<file path="src/rtl/fifo_write_arbiter_pkg.sv">
`default_nettype none
// +--------------------------------------------------------------------------+
// | Module   : fifo_write_arbiter_pkg                                        |
// | Purpose  : Shared definitions for the FIFO write-port arbiter: FSM state |
// |            encoding and a constant-width helper.                         |
// | Revision : 1.0  initial release                                          |
// +--------------------------------------------------------------------------+
package fifo_write_arbiter_pkg;

  typedef enum logic [0:0] {
    ST_IDLE  = 1'b0,
    ST_BURST = 1'b1
  } state_t;

  // Ceiling log2 with a floor of 1 bit, for sizing index/counter vectors.
  function automatic int clog2(input int value);
    int r;
    r = 0;
    for (int i = 0; i < 31; i++) begin
      if ((1 << i) < value) r = i + 1;
    end
    return (r < 1) ? 1 : r;
  endfunction

endpackage
`default_nettype wire

</file>
<file path="src/rtl/fifo_write_arbiter_if.sv">
`default_nettype none
// +--------------------------------------------------------------------------+
// | Module   : fifo_write_arbiter_if                                         |
// | Purpose  : Bundles the producer request/data bus and the FIFO write pins |
// |            around the arbiter.                                           |
// | Signals  : req, wdata_in, fifo_full      -> into the arbiter             |
// |            gnt, fifo_shift_in, fifo_wdata,                               |
// |            owner, busy                   <- from the arbiter             |
// | Modports : master = arbiter side, slave = producers/FIFO side            |
// | Revision : 1.0  initial release                                          |
// +--------------------------------------------------------------------------+
interface fifo_write_arbiter_if #(
  parameter int N_REQ = 4,
  parameter int WIDTH = 8
);
  import fifo_write_arbiter_pkg::*;

  localparam int OWNER_W = clog2(N_REQ);

  logic [N_REQ-1:0]       req;
  logic [N_REQ*WIDTH-1:0] wdata_in;
  logic [N_REQ-1:0]       gnt;
  logic                   fifo_full;
  logic                   fifo_shift_in;
  logic [WIDTH-1:0]       fifo_wdata;
  logic [OWNER_W-1:0]     owner;
  logic                   busy;

  modport master (
    input  req, wdata_in, fifo_full,
    output gnt, fifo_shift_in, fifo_wdata, owner, busy
  );

  modport slave (
    output req, wdata_in, fifo_full,
    input  gnt, fifo_shift_in, fifo_wdata, owner, busy
  );

endinterface
`default_nettype wire

</file>
<file path="src/rtl/fifo_write_arbiter_rr_pick.sv">
`default_nettype none
// +--------------------------------------------------------------------------+
// | Module   : rr_pick                                                       |
// | Purpose  : Combinational round-robin picker. Returns the first set       |
// |            request index at or after i_ptr, wrapping modulo N_REQ.       |
// | Ports    : i_req   [N_REQ]  request vector                               |
// |            i_ptr   [PW]     search start index                           |
// |            o_idx   [PW]     selected index (valid only with o_valid)     |
// |            o_valid          at least one request set                     |
// | Revision : 1.0  initial release                                          |
// +--------------------------------------------------------------------------+
module rr_pick
  import fifo_write_arbiter_pkg::*;
#(
  parameter int N_REQ = 4,
  parameter int PW    = clog2(N_REQ)
) (
  input  logic [N_REQ-1:0] i_req,
  input  logic [PW-1:0]    i_ptr,
  output logic [PW-1:0]    o_idx,
  output logic             o_valid
);

  logic [N_REQ-1:0] w_rot;
  logic [PW:0]      w_j;
  logic [PW-1:0]    w_p;
  logic [PW:0]      w_sum;

  // Rotate so that i_ptr lands on bit 0, pick the lowest set bit, then
  // add i_ptr back. Wrap is an explicit compare-subtract so non power of
  // two requester counts stay correct.
  always_comb begin
    w_rot = '0;
    w_j   = '0;
    for (int i = 0; i < N_REQ; i++) begin
      w_j = {1'b0, PW'(i)} + {1'b0, i_ptr};
      if (w_j >= (PW+1)'(N_REQ)) w_j = w_j - (PW+1)'(N_REQ);
      w_rot[i] = i_req[w_j[PW-1:0]];
    end

    w_p = '0;
    for (int i = N_REQ - 1; i >= 0; i--) begin
      if (w_rot[i]) w_p = PW'(i);
    end

    w_sum = {1'b0, w_p} + {1'b0, i_ptr};
    if (w_sum >= (PW+1)'(N_REQ)) w_sum = w_sum - (PW+1)'(N_REQ);
  end

  assign o_idx   = w_sum[PW-1:0];
  assign o_valid = |i_req;

endmodule
`default_nettype wire

</file>
<file path="src/rtl/fifo_write_arbiter.sv">
`default_nettype none
// +--------------------------------------------------------------------------+
// | Module   : fifo_write_arbiter                                            |
// | Purpose  : Round-robin sharing of one FIFO write port among N_REQ        |
// |            producers. An owner keeps the port for up to MAX_BURST words, |
// |            then ownership rotates. FIFO strobe/data are registered.      |
// | Ports    : clk    clock                                                  |
// |            res_n  asynchronous active-low reset                          |
// |            bus    fifo_write_arbiter_if.master (req, wdata_in, gnt,      |
// |                   fifo_full, fifo_shift_in, fifo_wdata, owner, busy)     |
// | Revision : 1.0  initial release                                          |
// +--------------------------------------------------------------------------+
module fifo_write_arbiter
  import fifo_write_arbiter_pkg::*;
#(
  parameter int N_REQ     = 4,
  parameter int WIDTH     = 8,
  parameter int MAX_BURST = 4
) (
  input  logic                  clk,
  input  logic                  res_n,
  fifo_write_arbiter_if.master  bus
);

  localparam int PTR_W = clog2(N_REQ);
  localparam int CNT_W = clog2(MAX_BURST + 1);

  state_t             r_state;
  state_t             w_state_nxt;
  logic [PTR_W-1:0]   r_owner;
  logic [PTR_W-1:0]   r_ptr;
  logic [CNT_W-1:0]   r_cnt;
  logic               r_shift;
  logic [WIDTH-1:0]   r_wdata;

  logic [PTR_W-1:0]   w_pick_idx;
  logic               w_pick_valid;
  logic               w_owner_req;
  logic               w_accept;
  logic               w_last;
  logic               w_leave;
  logic [PTR_W-1:0]   w_owner_inc;
  logic [N_REQ-1:0]   w_gnt;
  logic [WIDTH-1:0]   w_slice;

  rr_pick #(
    .N_REQ (N_REQ),
    .PW    (PTR_W)
  ) u_rr_pick (
    .i_req   (bus.req),
    .i_ptr   (r_ptr),
    .o_idx   (w_pick_idx),
    .o_valid (w_pick_valid)
  );

  assign w_owner_req = bus.req[r_owner];
  assign w_accept    = (r_state == ST_BURST) && w_owner_req && !bus.fifo_full;
  assign w_last      = (r_cnt == CNT_W'(MAX_BURST - 1));
  assign w_owner_inc = (r_owner == PTR_W'(N_REQ - 1)) ? '0 : r_owner + PTR_W'(1);

  always_comb begin
    w_gnt = '0;
    for (int i = 0; i < N_REQ; i++) begin
      w_gnt[i] = w_accept && (r_owner == PTR_W'(i));
    end
  end

  always_comb begin
    w_slice = '0;
    for (int i = 0; i < N_REQ; i++) begin
      if (r_owner == PTR_W'(i)) w_slice = bus.wdata_in[i*WIDTH +: WIDTH];
    end
  end

  // Next state. A full FIFO only freezes the burst; losing the owner's
  // request or taking the last word of the burst ends it.
  always_comb begin
    w_state_nxt = r_state;
    w_leave     = 1'b0;
    unique case (r_state)
      ST_IDLE: begin
        if (w_pick_valid) w_state_nxt = ST_BURST;
      end
      ST_BURST: begin
        if (!w_owner_req || (w_accept && w_last)) begin
          w_state_nxt = ST_IDLE;
          w_leave     = 1'b1;
        end
      end
      default: w_state_nxt = ST_IDLE;
    endcase
  end

  always_ff @(posedge clk or negedge res_n) begin
    if (!res_n) r_state <= ST_IDLE;
    else        r_state <= w_state_nxt;
  end

  always_ff @(posedge clk or negedge res_n) begin
    if (!res_n) begin
      r_owner <= '0;
      r_ptr   <= '0;
      r_cnt   <= '0;
      r_shift <= 1'b0;
      r_wdata <= '0;
    end else begin
      r_shift <= w_accept;
      if (w_accept) begin
        r_wdata <= w_slice;
        r_cnt   <= r_cnt + CNT_W'(1);
      end
      if ((r_state == ST_IDLE) && w_pick_valid) begin
        r_owner <= w_pick_idx;
        r_cnt   <= '0;
      end
      if (w_leave) r_ptr <= w_owner_inc;
    end
  end

  assign bus.gnt           = w_gnt;
  assign bus.fifo_shift_in = r_shift;
  assign bus.fifo_wdata    = r_wdata;
  assign bus.owner         = r_owner;
  assign bus.busy          = (r_state == ST_BURST);

endmodule
`default_nettype wire

</file>
<file path="src/flat_wrapper.sv">
// flat-port wrapper written by rule: the top's interface ports become plain ports
module fifo_write_arbiter_flat import fifo_write_arbiter_pkg::*;
#(
  parameter int N_REQ     = 4,
  parameter int WIDTH     = 8,
  parameter int MAX_BURST = 4
)
  (clk, res_n, bus_req, bus_wdata_in, bus_fifo_full, bus_gnt, bus_fifo_shift_in, bus_fifo_wdata, bus_owner, bus_busy);
  fifo_write_arbiter_if #(.N_REQ(N_REQ), .WIDTH(WIDTH)) bus_i ();
  input  logic clk;
  input  logic res_n;
  input wire logic [$bits(bus_i.req)-1:0] bus_req;
  input wire logic [$bits(bus_i.wdata_in)-1:0] bus_wdata_in;
  input wire logic [$bits(bus_i.fifo_full)-1:0] bus_fifo_full;
  output wire logic [$bits(bus_i.gnt)-1:0] bus_gnt;
  output wire logic [$bits(bus_i.fifo_shift_in)-1:0] bus_fifo_shift_in;
  output wire logic [$bits(bus_i.fifo_wdata)-1:0] bus_fifo_wdata;
  output wire logic [$bits(bus_i.owner)-1:0] bus_owner;
  output wire logic [$bits(bus_i.busy)-1:0] bus_busy;
  assign bus_i.req = bus_req;
  assign bus_i.wdata_in = bus_wdata_in;
  assign bus_i.fifo_full = bus_fifo_full;
  assign bus_gnt = bus_i.gnt;
  assign bus_fifo_shift_in = bus_i.fifo_shift_in;
  assign bus_fifo_wdata = bus_i.fifo_wdata;
  assign bus_owner = bus_i.owner;
  assign bus_busy = bus_i.busy;
  fifo_write_arbiter #(.N_REQ(N_REQ), .WIDTH(WIDTH), .MAX_BURST(MAX_BURST)) u_core (.clk(clk), .res_n(res_n), .bus(bus_i));
endmodule
</file>
<file path="config.mk">
export PLATFORM = ihp-sg13g2
export DESIGN_NAME = fifo_write_arbiter_flat
export DESIGN_NICKNAME = d
export VERILOG_FILES = /design/src/rtl/fifo_write_arbiter_pkg.sv /design/src/rtl/fifo_write_arbiter_if.sv /design/src/rtl/fifo_write_arbiter_rr_pick.sv /design/src/rtl/fifo_write_arbiter.sv /design/src/flat_wrapper.sv
export SDC_FILE = /design/constraint.sdc
export NUM_CORES = 1
export LEC_CHECK = 0
export BUFFER_PORTS_ARGS = -buffer_cell sg13g2_buf_2
export CAP_MARGIN = 20
export CORE_MARGIN = 30
export CORE_UTILIZATION = 47
export DETAILED_ROUTE_END_ITERATION = 10
export PLACE_DENSITY = 0.78
export SLEW_MARGIN = 10
export SYNTH_ARGS = -nofsm -noshare
export SYNTH_HDL_FRONTEND = slang
export SYNTH_SLANG_ARGS = --single-unit
export TNS_END_PERCENT = 5
</file>
<file path="constraint.sdc">
create_clock -name clk -period 1.28 [get_ports clk]
set_input_delay 0 -clock clk [delete_from_list [all_inputs] [get_ports clk]]
set_output_delay 0 -clock clk [all_outputs]
set_load 0.01 [all_outputs]
</file>
==> summary.txt, run 1 <==
GRT
  – Total gr overflow: 0
  – Vias in the first global route: 917
  – First-pass GRT wire length: roughly 7000 um
  – Overall Global Routing Usage: about 4.3%
  – Pin count of the biggest net entering global routing: 9
  – Initial antenna violation count: 0

Synth
  – Ys Warns: 1
  – Top cells by area, synth: dfrbpq_1, mux4_1, mux2_1, nand2_1, buf_8
  – Yosys top cell by area: dfrbpq_1
  – Register bit total from synthesis: 17
  – Netlist cell types: 24
  – Yosys top cell area share: roughly 45%
  – Syn Std Cell Area: 1850 sq um
  – Post-Syn Nets: 126
  – Average size of a mapped cell: between 20 and 25 sq um
  – Seq/Total Area, Yosys: between 40% and 50%
  – Mapped Cells: just under 90
  – Most used DFF post-synth: dfrbpq_1
  – Top-count cell post-synth: dfrbpq_1
  – Commonest cells in the netlist: dfrbpq_1, mux2_1, mux4_1

Worst setup path
  – CP Data Required Time: 1.35 ns
  – Launching element type of the critical path: flip-flop
  – Worst-path maximum fanout: 7
  – CP Class: reg2reg
  – CP endpoint kind: flip-flop
  – Critical path arrival: roughly 1.2 ns

Pwr
  – Clock Power Share: 8.7%
  – Seq pwr share: about half
  – Power Density: 998 nW/um^2
  – Total power: roughly 2.4 mW
  – Maximum vdd drop: roughly 2.5 mV
  – Switching share of power: 27.0%
  – Internal cell power: 1.74 mW
  – Switching power: ~0.64 mW
  – P_leak: roughly 100 nW
  – Comb pwr share: a little over two fifths

Timing
  – RSZ-0062 raised after global routing: no
  – Final Max Slew Viols: 0
  – Finish-stage setup viols: 0
  – Setup TNS: 0 ns
  – Max-fanout violation count: 0
  – Final Hold Fails: 0
  – Least-Margin Pin Slew: roughly 0.32 ns
  – Max Clock Skew: around 0.013 ns
  – Final worst slack: 0.114 ns
  – Max frequency: between 0.8 and 0.9 GHz
  – Post-route minimum period: about 1.2 ns
  – Slew margin rel.: between 80% and 90%
  – Part of the cycle the worst path needs: around nine tenths

Min path
  – HP Class: in2async

Clocking
  – Worst-path clk slew: 0.07 ns
  – Post-CTS sizing: 0
  – Sink Count: 17
  – CTS Buffer Depth: 2
  – Post-CTS Setup Bufs: 0
  – Num CTS Buffers: 5
  – H-tree depth: 2
  – CTS tree: built
  – Clock insertion delay at the later pin of the skew report: between 0.15 and 0.2 ns
  – Root Buffer: buf_2
  – Post-CTS Hold Buffers: 0

Routing
  – Routed WL: roughly 4900 um
  – TritonRoute pass-1 iters: 4
  – DR WL Metal3: around 2300 um
  – Via count: between 800 and 900
  – Metal4 wire len: about 75 um
  – Per-cell routed wire length: around 32 um
  – Via/cell ratio: roughly 5.9
  – Initial detailed-routing violation count: 77
  – Final routed DRC violation total: 0
  – WL Metal2: between 2000 and 3000 um
  – Post-detailed-route count of antenna-violating nets: 0

Die
  – Core Area: ~3800 sq um
  – # IOs: 55
  – Starting Density: approximately half
  – Die height: around 120 um
  – Cell Rows: 16
  – Area of the die: roughly 15000 sq um
  – Chip width: 123 um
  – Tap cell count: 0

Finish
  – Ant. Diodes: 0
  – Total Nets Final: 190
  – Layout filler cell count: 194
  – Share of layout cells above drive strength 1: 40.1%
  – Syn-to-layout area delta: 29.0%

Placement
  – Gp weighted congestion: about 0.56
  – DP HPWL: about 4200 um
  – PortBufs: 54
  – Pre-CTS setup slack: roughly 0.15 ns

Run status
  – Run status: complete, no violations

Job
  – MaxCap Viol Count: 0
[final cells by class]
cell class	instances	area, sq um	area share, %
multi-input cells	58	907	37.9
repair buffers	63	557	23.3
clock inverters	3	16.3	0.683
clock buffers	5	45.4	1.90
inverters	6	32.7	1.37
flip-flops and latches	17	833	34.8
[path summary, 6_finish.rpt]
| kind | slack [ns] | end | start | cells after the start |
|---|---|---|---|---|
| worst max-delay path | 0.11 | u_core.bus.fifo_wdata[5] | u_core.bus.owner[0] | 4 |
| worst min-delay path | 0.03 | u_core.bus.owner[0] | res_n | 1 |
| worst max register to register | 0.11 | u_core.bus.fifo_wdata[5] | u_core.bus.owner[0] | 4 |
| worst min register to register | 0.31 | u_core.r_cnt[2] | u_core.r_cnt[2] | 1 |
| max in group asynchronous | 0.99 | u_core.bus.fifo_wdata[0] | res_n | 2 |
| min in group clk | 0.06 | u_core.r_cnt[0] | bus_req[1] | 4 |
[per-layer routing]
metal,track usage (%),part of all wire (%),vias up
Metal3,7.27,47,16
Metal2,10.5,52,400
Metal5,0,0,-
Metal1,-,-,474
Metal4,0,1.5,0
[kinds of logic (layout without fill, tap and decap cells)]
| logic type | Yosys count | count (layout) | share of synthesized area, % |
|---|---|---|---|
| buffers and inverters | 12 | 77 | 6.16 |
| AND/OR/NAND/NOR | 25 | 25 | 12.1 |
| XOR/XNOR | 2 | 2 | 1.57 |
| AO/OA/AOI/OAI | 11 | 11 | 5.97 |
| multiplexers | 20 | 20 | 29.3 |
| flip-flops | 17 | 17 | 44.9 |
[flip-flops by register name (all words and copies together), names as in the netlist]
signal                    count
u_core.r_ptr                  2
u_core.bus.busy               1
u_core.bus.fifo_wdata         8
u_core.bus.owner              2
u_core.bus.fifo_shift_in      1
u_core.r_cnt                  3
[layout by cell type (no fill, tap or decap), drive strengths merged, types with 2 or more instances in the layout]
cell / instances
nand2: 7
nor4: 3
inv: 9
buf: 68
and4: 2
dfrbpq: 17
o21ai: 5
mux4: 9
mux2: 11
nor2: 4
nand3: 4
a21oi: 3
[per-stage QoR]
stage,hold WS (ns),std cells,area [sq um],util (%)
CTS,0.0296,152,2390,63.3
detailed placement,0.233,144,2330,61.7
global route,0.0193,152,2390,63.4
global placement,0.233,144,2330,61.7
floorplan,0.0778,87,1850,-
finish,0.0303,152,2390,63.4
[power by group through the flow]
stage / registers (mW) / clock network (mW) / logic [mW]
floorplan: 1.18 / 0 / 0.729
global placement: 1.17 / 0 / 0.998
detailed placement: 1.18 / 0 / 1.02
CTS: 1.17 / 0.212 / 1.02
global route: 1.19 / 0.235 / 1.09
finish: 1.16 / 0.208 / 1.02
[worst max-delay path: stages (launching register included)]
cell	delay (ns)
dfrbpq_1	0.25
mux4_1	0.24
and2_2	0.17
buf_1	0.18
mux2_1	0.20
(Power assumes the default switching activity.)
==> run 2, diff against run 1 <==
--- a/config.mk
+++ b/config.mk
@@ -7,11 +7,13 @@
 export LEC_CHECK = 0
 export BUFFER_PORTS_ARGS = -buffer_cell sg13g2_buf_2
 export CAP_MARGIN = 20
+export CELL_PAD_IN_SITES_DETAIL_PLACEMENT = 2
+export CELL_PAD_IN_SITES_GLOBAL_PLACEMENT = 2
 export CORE_MARGIN = 30
-export CORE_UTILIZATION = 47
+export CORE_UTILIZATION = 30
 export DETAILED_ROUTE_END_ITERATION = 10
-export PLACE_DENSITY = 0.78
-export SLEW_MARGIN = 10
+export PLACE_DENSITY = 0.77
+export SLEW_MARGIN = 5
 export SYNTH_ARGS = -nofsm -noshare
 export SYNTH_HDL_FRONTEND = slang
 export SYNTH_SLANG_ARGS = --single-unit
==> summary.txt, run 2 (same netlist as run 1, synthesis figures left out) <==
GRT
  – Overall Global Routing Usage: 4.09% (-0.26 points)
  – Total gr overflow: 0 (unchanged)
  – Vias in the first global route: 1063 (+16%)
  – First-pass GRT wire length: 8330 um (+20%)
  – Initial antenna violation count: 0 (unchanged)
  – Pin count of the biggest net entering global routing: 9 (unchanged)

Placement
  – DP HPWL: 4980 um (+17%)
  – Gp weighted congestion: 0.568 (+1.1%)
  – Cells after DPL: 144 (unchanged)
  – PortBufs: 54 (unchanged)
  – Placed cell area: 2330 sq um (+0.16%)

Worst setup path
  – Launching element type of the critical path: flip-flop
  – Crit-path leading delay family: simple AND/OR/NAND/NOR gates
  – CP endpoint kind: flip-flop
  – Critical Path Stages: 5 (+1)
  – Worst Reg2Reg Path Length in Cells: 5 (+1)
  – Worst Path Buf+Inv: 0 (-1)
  – Slowest stage delay, CP: 0.27 ns (+0.02 ns)
  – Critical Path, Cell by Cell: mux4_1, and2_2, nand3_1, nand3_1, o21ai_1
  – Most common cell on crit path: nand3_1
  – Critical path arrival: 1.13 ns (-0.10 ns)
  – CP Data Required Time: 1.34 ns (about the same)
  – CP Class: reg2reg
  – Worst-path maximum fanout: 8 (+1)
  – Critical-path top delay cell: mux4_1

Clocking
  – Sink Count: 17 (unchanged)
  – H-tree depth: 2 (unchanged)
  – Post-CTS Hold Buffers: 0 (unchanged)
  – CTS tree: built
  – CTS Buffer Depth: 2 (unchanged)
  – Root Buffer: buf_4
  – Post-CTS Setup Bufs: 0 (unchanged)
  – Worst-path clk slew: 0.04 ns (-0.03 ns)
  – Clock insertion delay at the later pin of the skew report: 0.19 ns (about the same)
  – Post-CTS sizing: 0 (unchanged)
  – Num CTS Buffers: 5 (unchanged)

Finish
  – Final instance count without filler cells: 152 (unchanged)
  – Max reg flops: 8 (unchanged)
  – Most frequent cells in the layout: buf_2, dfrbpq_1, mux2_1
  – Layout filler cell count: 407 (+110%)
  – Post-Layout Inst Area: 2420 sq um (+1.2%)
  – Area of the multi-input gates: 907 sq um (unchanged)
  – Syn-to-layout area delta: 30.5%
  – Share of layout cells above drive strength 1: 40.8% (+0.66 points)
  – Register area: 833 sq um (unchanged)
  – Final Core Density: 40.9% (-22 points)
  – Leading cell type in the layout, fill and taps excluded: buf_2
  – Total Nets Final: 190 (unchanged)
  – Ant. Diodes: 0 (unchanged)

Die
  – Cell Rows: 20 (+4)
  – Area of the die: 19200 sq um (+27%)
  – Core Area: 5910 sq um (+57%)
  – Die height: 139 um (+13%)
  – Chip width: 139 um (+13%)
  – # IOs: 55 (unchanged)
  – Starting Density: 31.3% (-18 points)
  – Tap cell count: 0 (unchanged)

Timing
  – Slew margin rel.: 91.3% (+4.0 points)
  – Post-route minimum period: 1.07 ns (-0.0962 ns)
  – RSZ-0062 raised after global routing: no
  – Setup TNS: 0 ns (unchanged)
  – Part of the cycle the worst path needs: 83.6% (-7.5 points)
  – Max Clock Skew: 0.00321 ns (-0.00982 ns)
  – Least-Margin Pin Slew: 0.218 ns (-0.0998 ns)
  – Final Max Slew Viols: 0 (unchanged)
  – Max-fanout violation count: 0 (unchanged)
  – Final Hold Fails: 0 (unchanged)
  – Finish-stage setup viols: 0 (unchanged)
  – Max frequency: 0.935 GHz (+9.0%)

Routing
  – Per-cell routed wire length: 37.5 um (+17%)
  – WL Metal2: 2910 um (+16%)
  – Routed WL: 5700 um (+17%)
  – Final routed DRC violation total: 0 (unchanged)
  – Top routing layer used: Metal5
  – Metal4 wire len: 22 um (-71%)
  – Via count: 929 (+4.4%)
  – TritonRoute pass-1 iters: 4 (unchanged)
  – Initial detailed-routing violation count: 37 (-52%)
  – DR WL Metal3: 2750 um (+21%)
  – Via/cell ratio: 6.11 (+4.4%)
  – Post-detailed-route count of antenna-violating nets: 0 (unchanged)

Run status
  – Run status: complete, no violations

Pwr
  – Internal cell power: 1.81 mW (+3.8%)
  – Power Density: 1030 nW/um^2 (+2.9%)
  – P_leak: 226 nW (+120%)
  – Maximum vdd drop: 6.07 mV (+150%)
  – Seq pwr share: 47.1% (-1.6 points)
  – Switching power: 0.676 mW (+4.9%)
  – Comb pwr share: 41.5% (-1.1 points)
  – Switching share of power: 27.2% (+0.19 points)
  – Total power: 2.48 mW (+4.1%)
  – Clock Power Share: 11.4% (+2.7 points)

Job
  – MaxCap Viol Count: 0 (unchanged)

Min path
  – HP Class: in2async
## run 2: changes by cell type in the layout (fill, tap and decap cells not counted)
cell	delta
buf_1	-1
buf_2	-4
buf_4	+5
## run 2: per-stage QoR
step,hold slack (ns),setup slack (ns)
2_1_floorplan,0.0778,0.311
3_3_place_gp,0.200,0.269
3_5_place_dp,0.201,0.225
4_1_cts,0.00239,0.192
5_1_grt,0.000285,0.110
6_report,0.00338,0.210
## run 2: power groups by stage
stage	Clock [mW]	Sequential [mW]	Combinational (mW)
finish	0.282	1.17	1.03
global route	0.310	1.20	1.11
CTS	0.288	1.18	1.05
detailed placement	0	1.18	1.04
global placement	0	1.17	1.02
floorplan	0	1.18	0.729
## run 2: routing by layer
layer,global-route usage (%),up-vias
Metal3,6.98,6
Metal4,0,2
Metal2,9.66,450
Metal5,0,-
Metal1,-,471
## run 2: path summary, 6_finish.rpt
| kind | to | start | slack, ns |
|---|---|---|---|
| max | u_core.r_cnt[2] | u_core.bus.owner[0] | 0.21 |
| min | u_core.bus.fifo_shift_in | res_n | 0.003 |
| max reg2reg | u_core.r_cnt[2] | u_core.bus.owner[0] | 0.21 |
| min reg2reg | u_core.r_cnt[2] | u_core.r_cnt[2] | 0.31 |
| max in group asynchronous | u_core.bus.fifo_wdata[0] | res_n | 0.88 |
| min in group clk | u_core.r_cnt[0] | bus_req[1] | 0.08 |
## run 2: layout make-up
cell class,instances,area share [%]
Timing Repair Buffer,63,23.1
Clock inverter,3,0.675
Sequential cell,17,34.4
Inverter,6,1.35
Multi-Input combinational cell,58,37.5
Clock buffer,5,3.00
## run 2: worst reg2reg max path, delay by kind of cell, from the launching register on
kind            cells  stage delay [ns]
mux                 1             0.27
compound gates      1             0.06
flops               1             0.26
simple gates        3             0.35
==> run 3, diff against run 2 <==
==> constraint.sdc (replaced) <==
create_clock -name clk -period 1.1 [get_ports clk]
set_input_delay 0 -clock clk [delete_from_list [all_inputs] [get_ports clk]]
set_output_delay 0 -clock clk [all_outputs]
set_load 0.01 [all_outputs]
==> summary.txt, run 3 (same netlist as run 1, synthesis figures left out) <==
Routing
  – Routed WL: 5820 um (+2.1%)
  – Post-detailed-route count of antenna-violating nets: 0 (unchanged)
  – Final routed DRC violation total: 0 (unchanged)
  – Initial detailed-routing violation count: 28 (-24%)
  – Via count: 900 (-3.1%)
  – TritonRoute pass-1 iters: 4 (unchanged)
  – Via/cell ratio: 5.92 (-3.1%)
  – Per-cell routed wire length: 38.3 um (+2.1%)

Pwr
  – Switching share of power: 27.3% (+0.13 points)
  – Internal cell power: 2.16 mW (+19%)
  – Power Density: 1200 nW/um^2 (+17%)
  – Comb pwr share: 43.3% (+1.8 points)
  – Seq pwr share: 45.4% (-1.7 points)
  – Maximum vdd drop: 6.32 mV (+4.1%)
  – Switching power: 0.812 mW (+20%)
  – Clock Power Share: 11.3% (about the same)
  – P_leak: 225 nW (-0.56%)

Clocking
  – Num CTS Buffers: 5 (unchanged)
  – H-tree depth: 2 (unchanged)
  – Post-CTS Setup Bufs: 0 (unchanged)
  – Root Buffer: buf_4
  – Worst-path clk slew: 0.04 ns (about the same)
  – Clock insertion delay at the later pin of the skew report: 0.19 ns (about the same)
  – Post-CTS Hold Buffers: 0 (unchanged)
  – Sink Count: 17 (unchanged)
  – CTS Buffer Depth: 2 (unchanged)
  – CTS tree: built

Placement
  – PortBufs: 54 (unchanged)
  – Gp weighted congestion: 0.558 (-1.7%)
  – Cells after DPL: 144 (unchanged)
  – DP HPWL: 4900 um (-1.5%)

Timing
  – RSZ-0062 raised after global routing: no
  – Max-fanout violation count: 0 (unchanged)
  – Part of the cycle the worst path needs: 91.4% (+7.8 points)
  – Finish-stage setup viols: 0 (unchanged)
  – Final Max Slew Viols: 0 (unchanged)
  – Least-Margin Pin Slew: 0.229 ns (+0.0111 ns)
  – Slew margin rel.: 90.9% (-0.44 points)
  – Final Hold Fails: 0 (unchanged)
  – Setup TNS: 0 ns (unchanged)
  – Max Clock Skew: 0.00520 ns (+0.00200 ns)
  – Max frequency: 0.995 GHz (+6.4%)
  – Post-route minimum period: 1.01 ns (-0.0647 ns)

Worst setup path
  – Launching element type of the critical path: flip-flop
  – CP Class: reg2reg
  – Reg2reg setup slack: 0.09 ns (-0.12 ns)
  – Critical-path top delay cell: buf_1
  – Critical Path, Cell by Cell: buf_1, buf_1, mux4_1, mux2_1
  – CP Data Required Time: 1.17 ns (-0.17 ns)
  – Reg-to-Reg Start: u_core.bus.owner[1]
  – Worst Reg2Reg Path Length in Cells: 4 (-1)
  – Worst-path maximum fanout: 7 (-1)
  – Most common cell on crit path: buf_1
  – Critical path arrival: 1.08 ns (-0.05 ns)
  – CP endpoint kind: flip-flop
  – Worst Path Buf+Inv: 2 (+2)
  – Crit-path leading delay family: buffers and inverters
  – FF-to-FF End: u_core.bus.fifo_wdata[0]
  – Slowest stage delay, CP: 0.22 ns (-0.05 ns)

Die
  – Cell Rows: 20 (unchanged)
  – Tap cell count: 0 (unchanged)
  – Chip width: 139 um (unchanged)
  – # IOs: 55 (unchanged)
  – Starting Density: 31.3% (unchanged)
  – Die height: 139 um (unchanged)
  – Core Area: 5910 sq um (unchanged)
  – Area of the die: 19200 sq um (unchanged)

GRT
  – Pin count of the biggest net entering global routing: 9 (unchanged)
  – First-pass GRT wire length: 8230 um (-1.2%)
  – Overall Global Routing Usage: 4.09% (unchanged)
  – Initial antenna violation count: 0 (unchanged)
  – Total gr overflow: 0 (unchanged)
  – Vias in the first global route: 1015 (-4.5%)

Min path
  – HP Class: in2async

Finish
  – Final instance count without filler cells: 152 (unchanged)
  – Max reg flops: 8 (unchanged)
  – Most frequent cells in the layout: buf_2, dfrbpq_1, mux2_1
  – Total Nets Final: 190 (unchanged)
  – Syn-to-layout area delta: 33.2%
  – Share of layout cells above drive strength 1: 42.8% (+2.0 points)
  – Ant. Diodes: 0 (unchanged)
  – Leading cell type in the layout, fill and taps excluded: buf_2

Job
  – MaxCap Viol Count: 0 (unchanged)

Run status
  – Run status: complete, no violations
run 3: area by class of cell:
type                            instances  area, sq um
Multi-Input combinational cell         58          918
Fill cell                             401         3450
Timing Repair Buffer                   63          595
Inverter                                6         32.7
Clock buffer                            5         72.6
Sequential cell                        17          835
Clock inverter                          3         16.3
run 3: worst max-delay path by stage:
| stage | startpoint | to | slack, ns | cells after the start |
|---|---|---|---|---|
| finish | u_core.bus.owner[1] | u_core.bus.fifo_wdata[0] | 0.09 | 4 |
| global route | u_core.bus.owner[0] | u_core.r_cnt[2] | 0.02 | 4 |
| CTS | u_core.bus.owner[0] | bus_gnt[1] | 0.02 | 5 |
| detailed placement | u_core.bus.owner[0] | u_core.bus.fifo_wdata[0] | 0.07 | 4 |
| global placement | u_core.bus.owner[0] | u_core.bus.fifo_wdata[2] | 0.13 | 4 |
| floorplan | u_core.bus.owner[0] | u_core.r_cnt[0] | 0.13 | 6 |
run 3: power groups by stage:
stage	logic, mW	clock network (mW)	registers (mW)
2_1_floorplan	0.849	0	1.37
3_3_place_gp	1.24	0	1.34
3_5_place_dp	1.27	0	1.35
4_1_cts	1.30	0.341	1.35
5_1_grt	1.38	0.368	1.37
6_report	1.28	0.336	1.35
run 3: what timing repair did:
item | 4_1_cts | 5_1_grt
gates resized for setup | 2 | 2
endpoints found under the setup margin | 1 | 1
pin swaps | 0 | 0
run 3: per-layer routing:
layer	GRT usage (%)	up-vias	routed length, um
Metal5	0	-	0
Metal3	7.11	13	2790
Metal4	0	0	134
Metal2	9.50	414	2900
Metal1	-	473	-
run 3: metrics by stage:
step | hold WS [ns] | utilization (%) | setup slack (ns) | power (mW) | area, sq um
floorplan | 0.0778 | - | 0.131 | 2.22 | 1850
global placement | 0.236 | 39.8 | 0.127 | 2.58 | 2350
detailed placement | 0.237 | 39.8 | 0.0717 | 2.62 | 2350
CTS | 0.0522 | 41.5 | 0.0194 | 2.99 | 2460
global route | 0.0448 | 41.7 | 0.0248 | 3.12 | 2470
finish | 0.0547 | 41.7 | 0.0950 | 2.97 | 2470
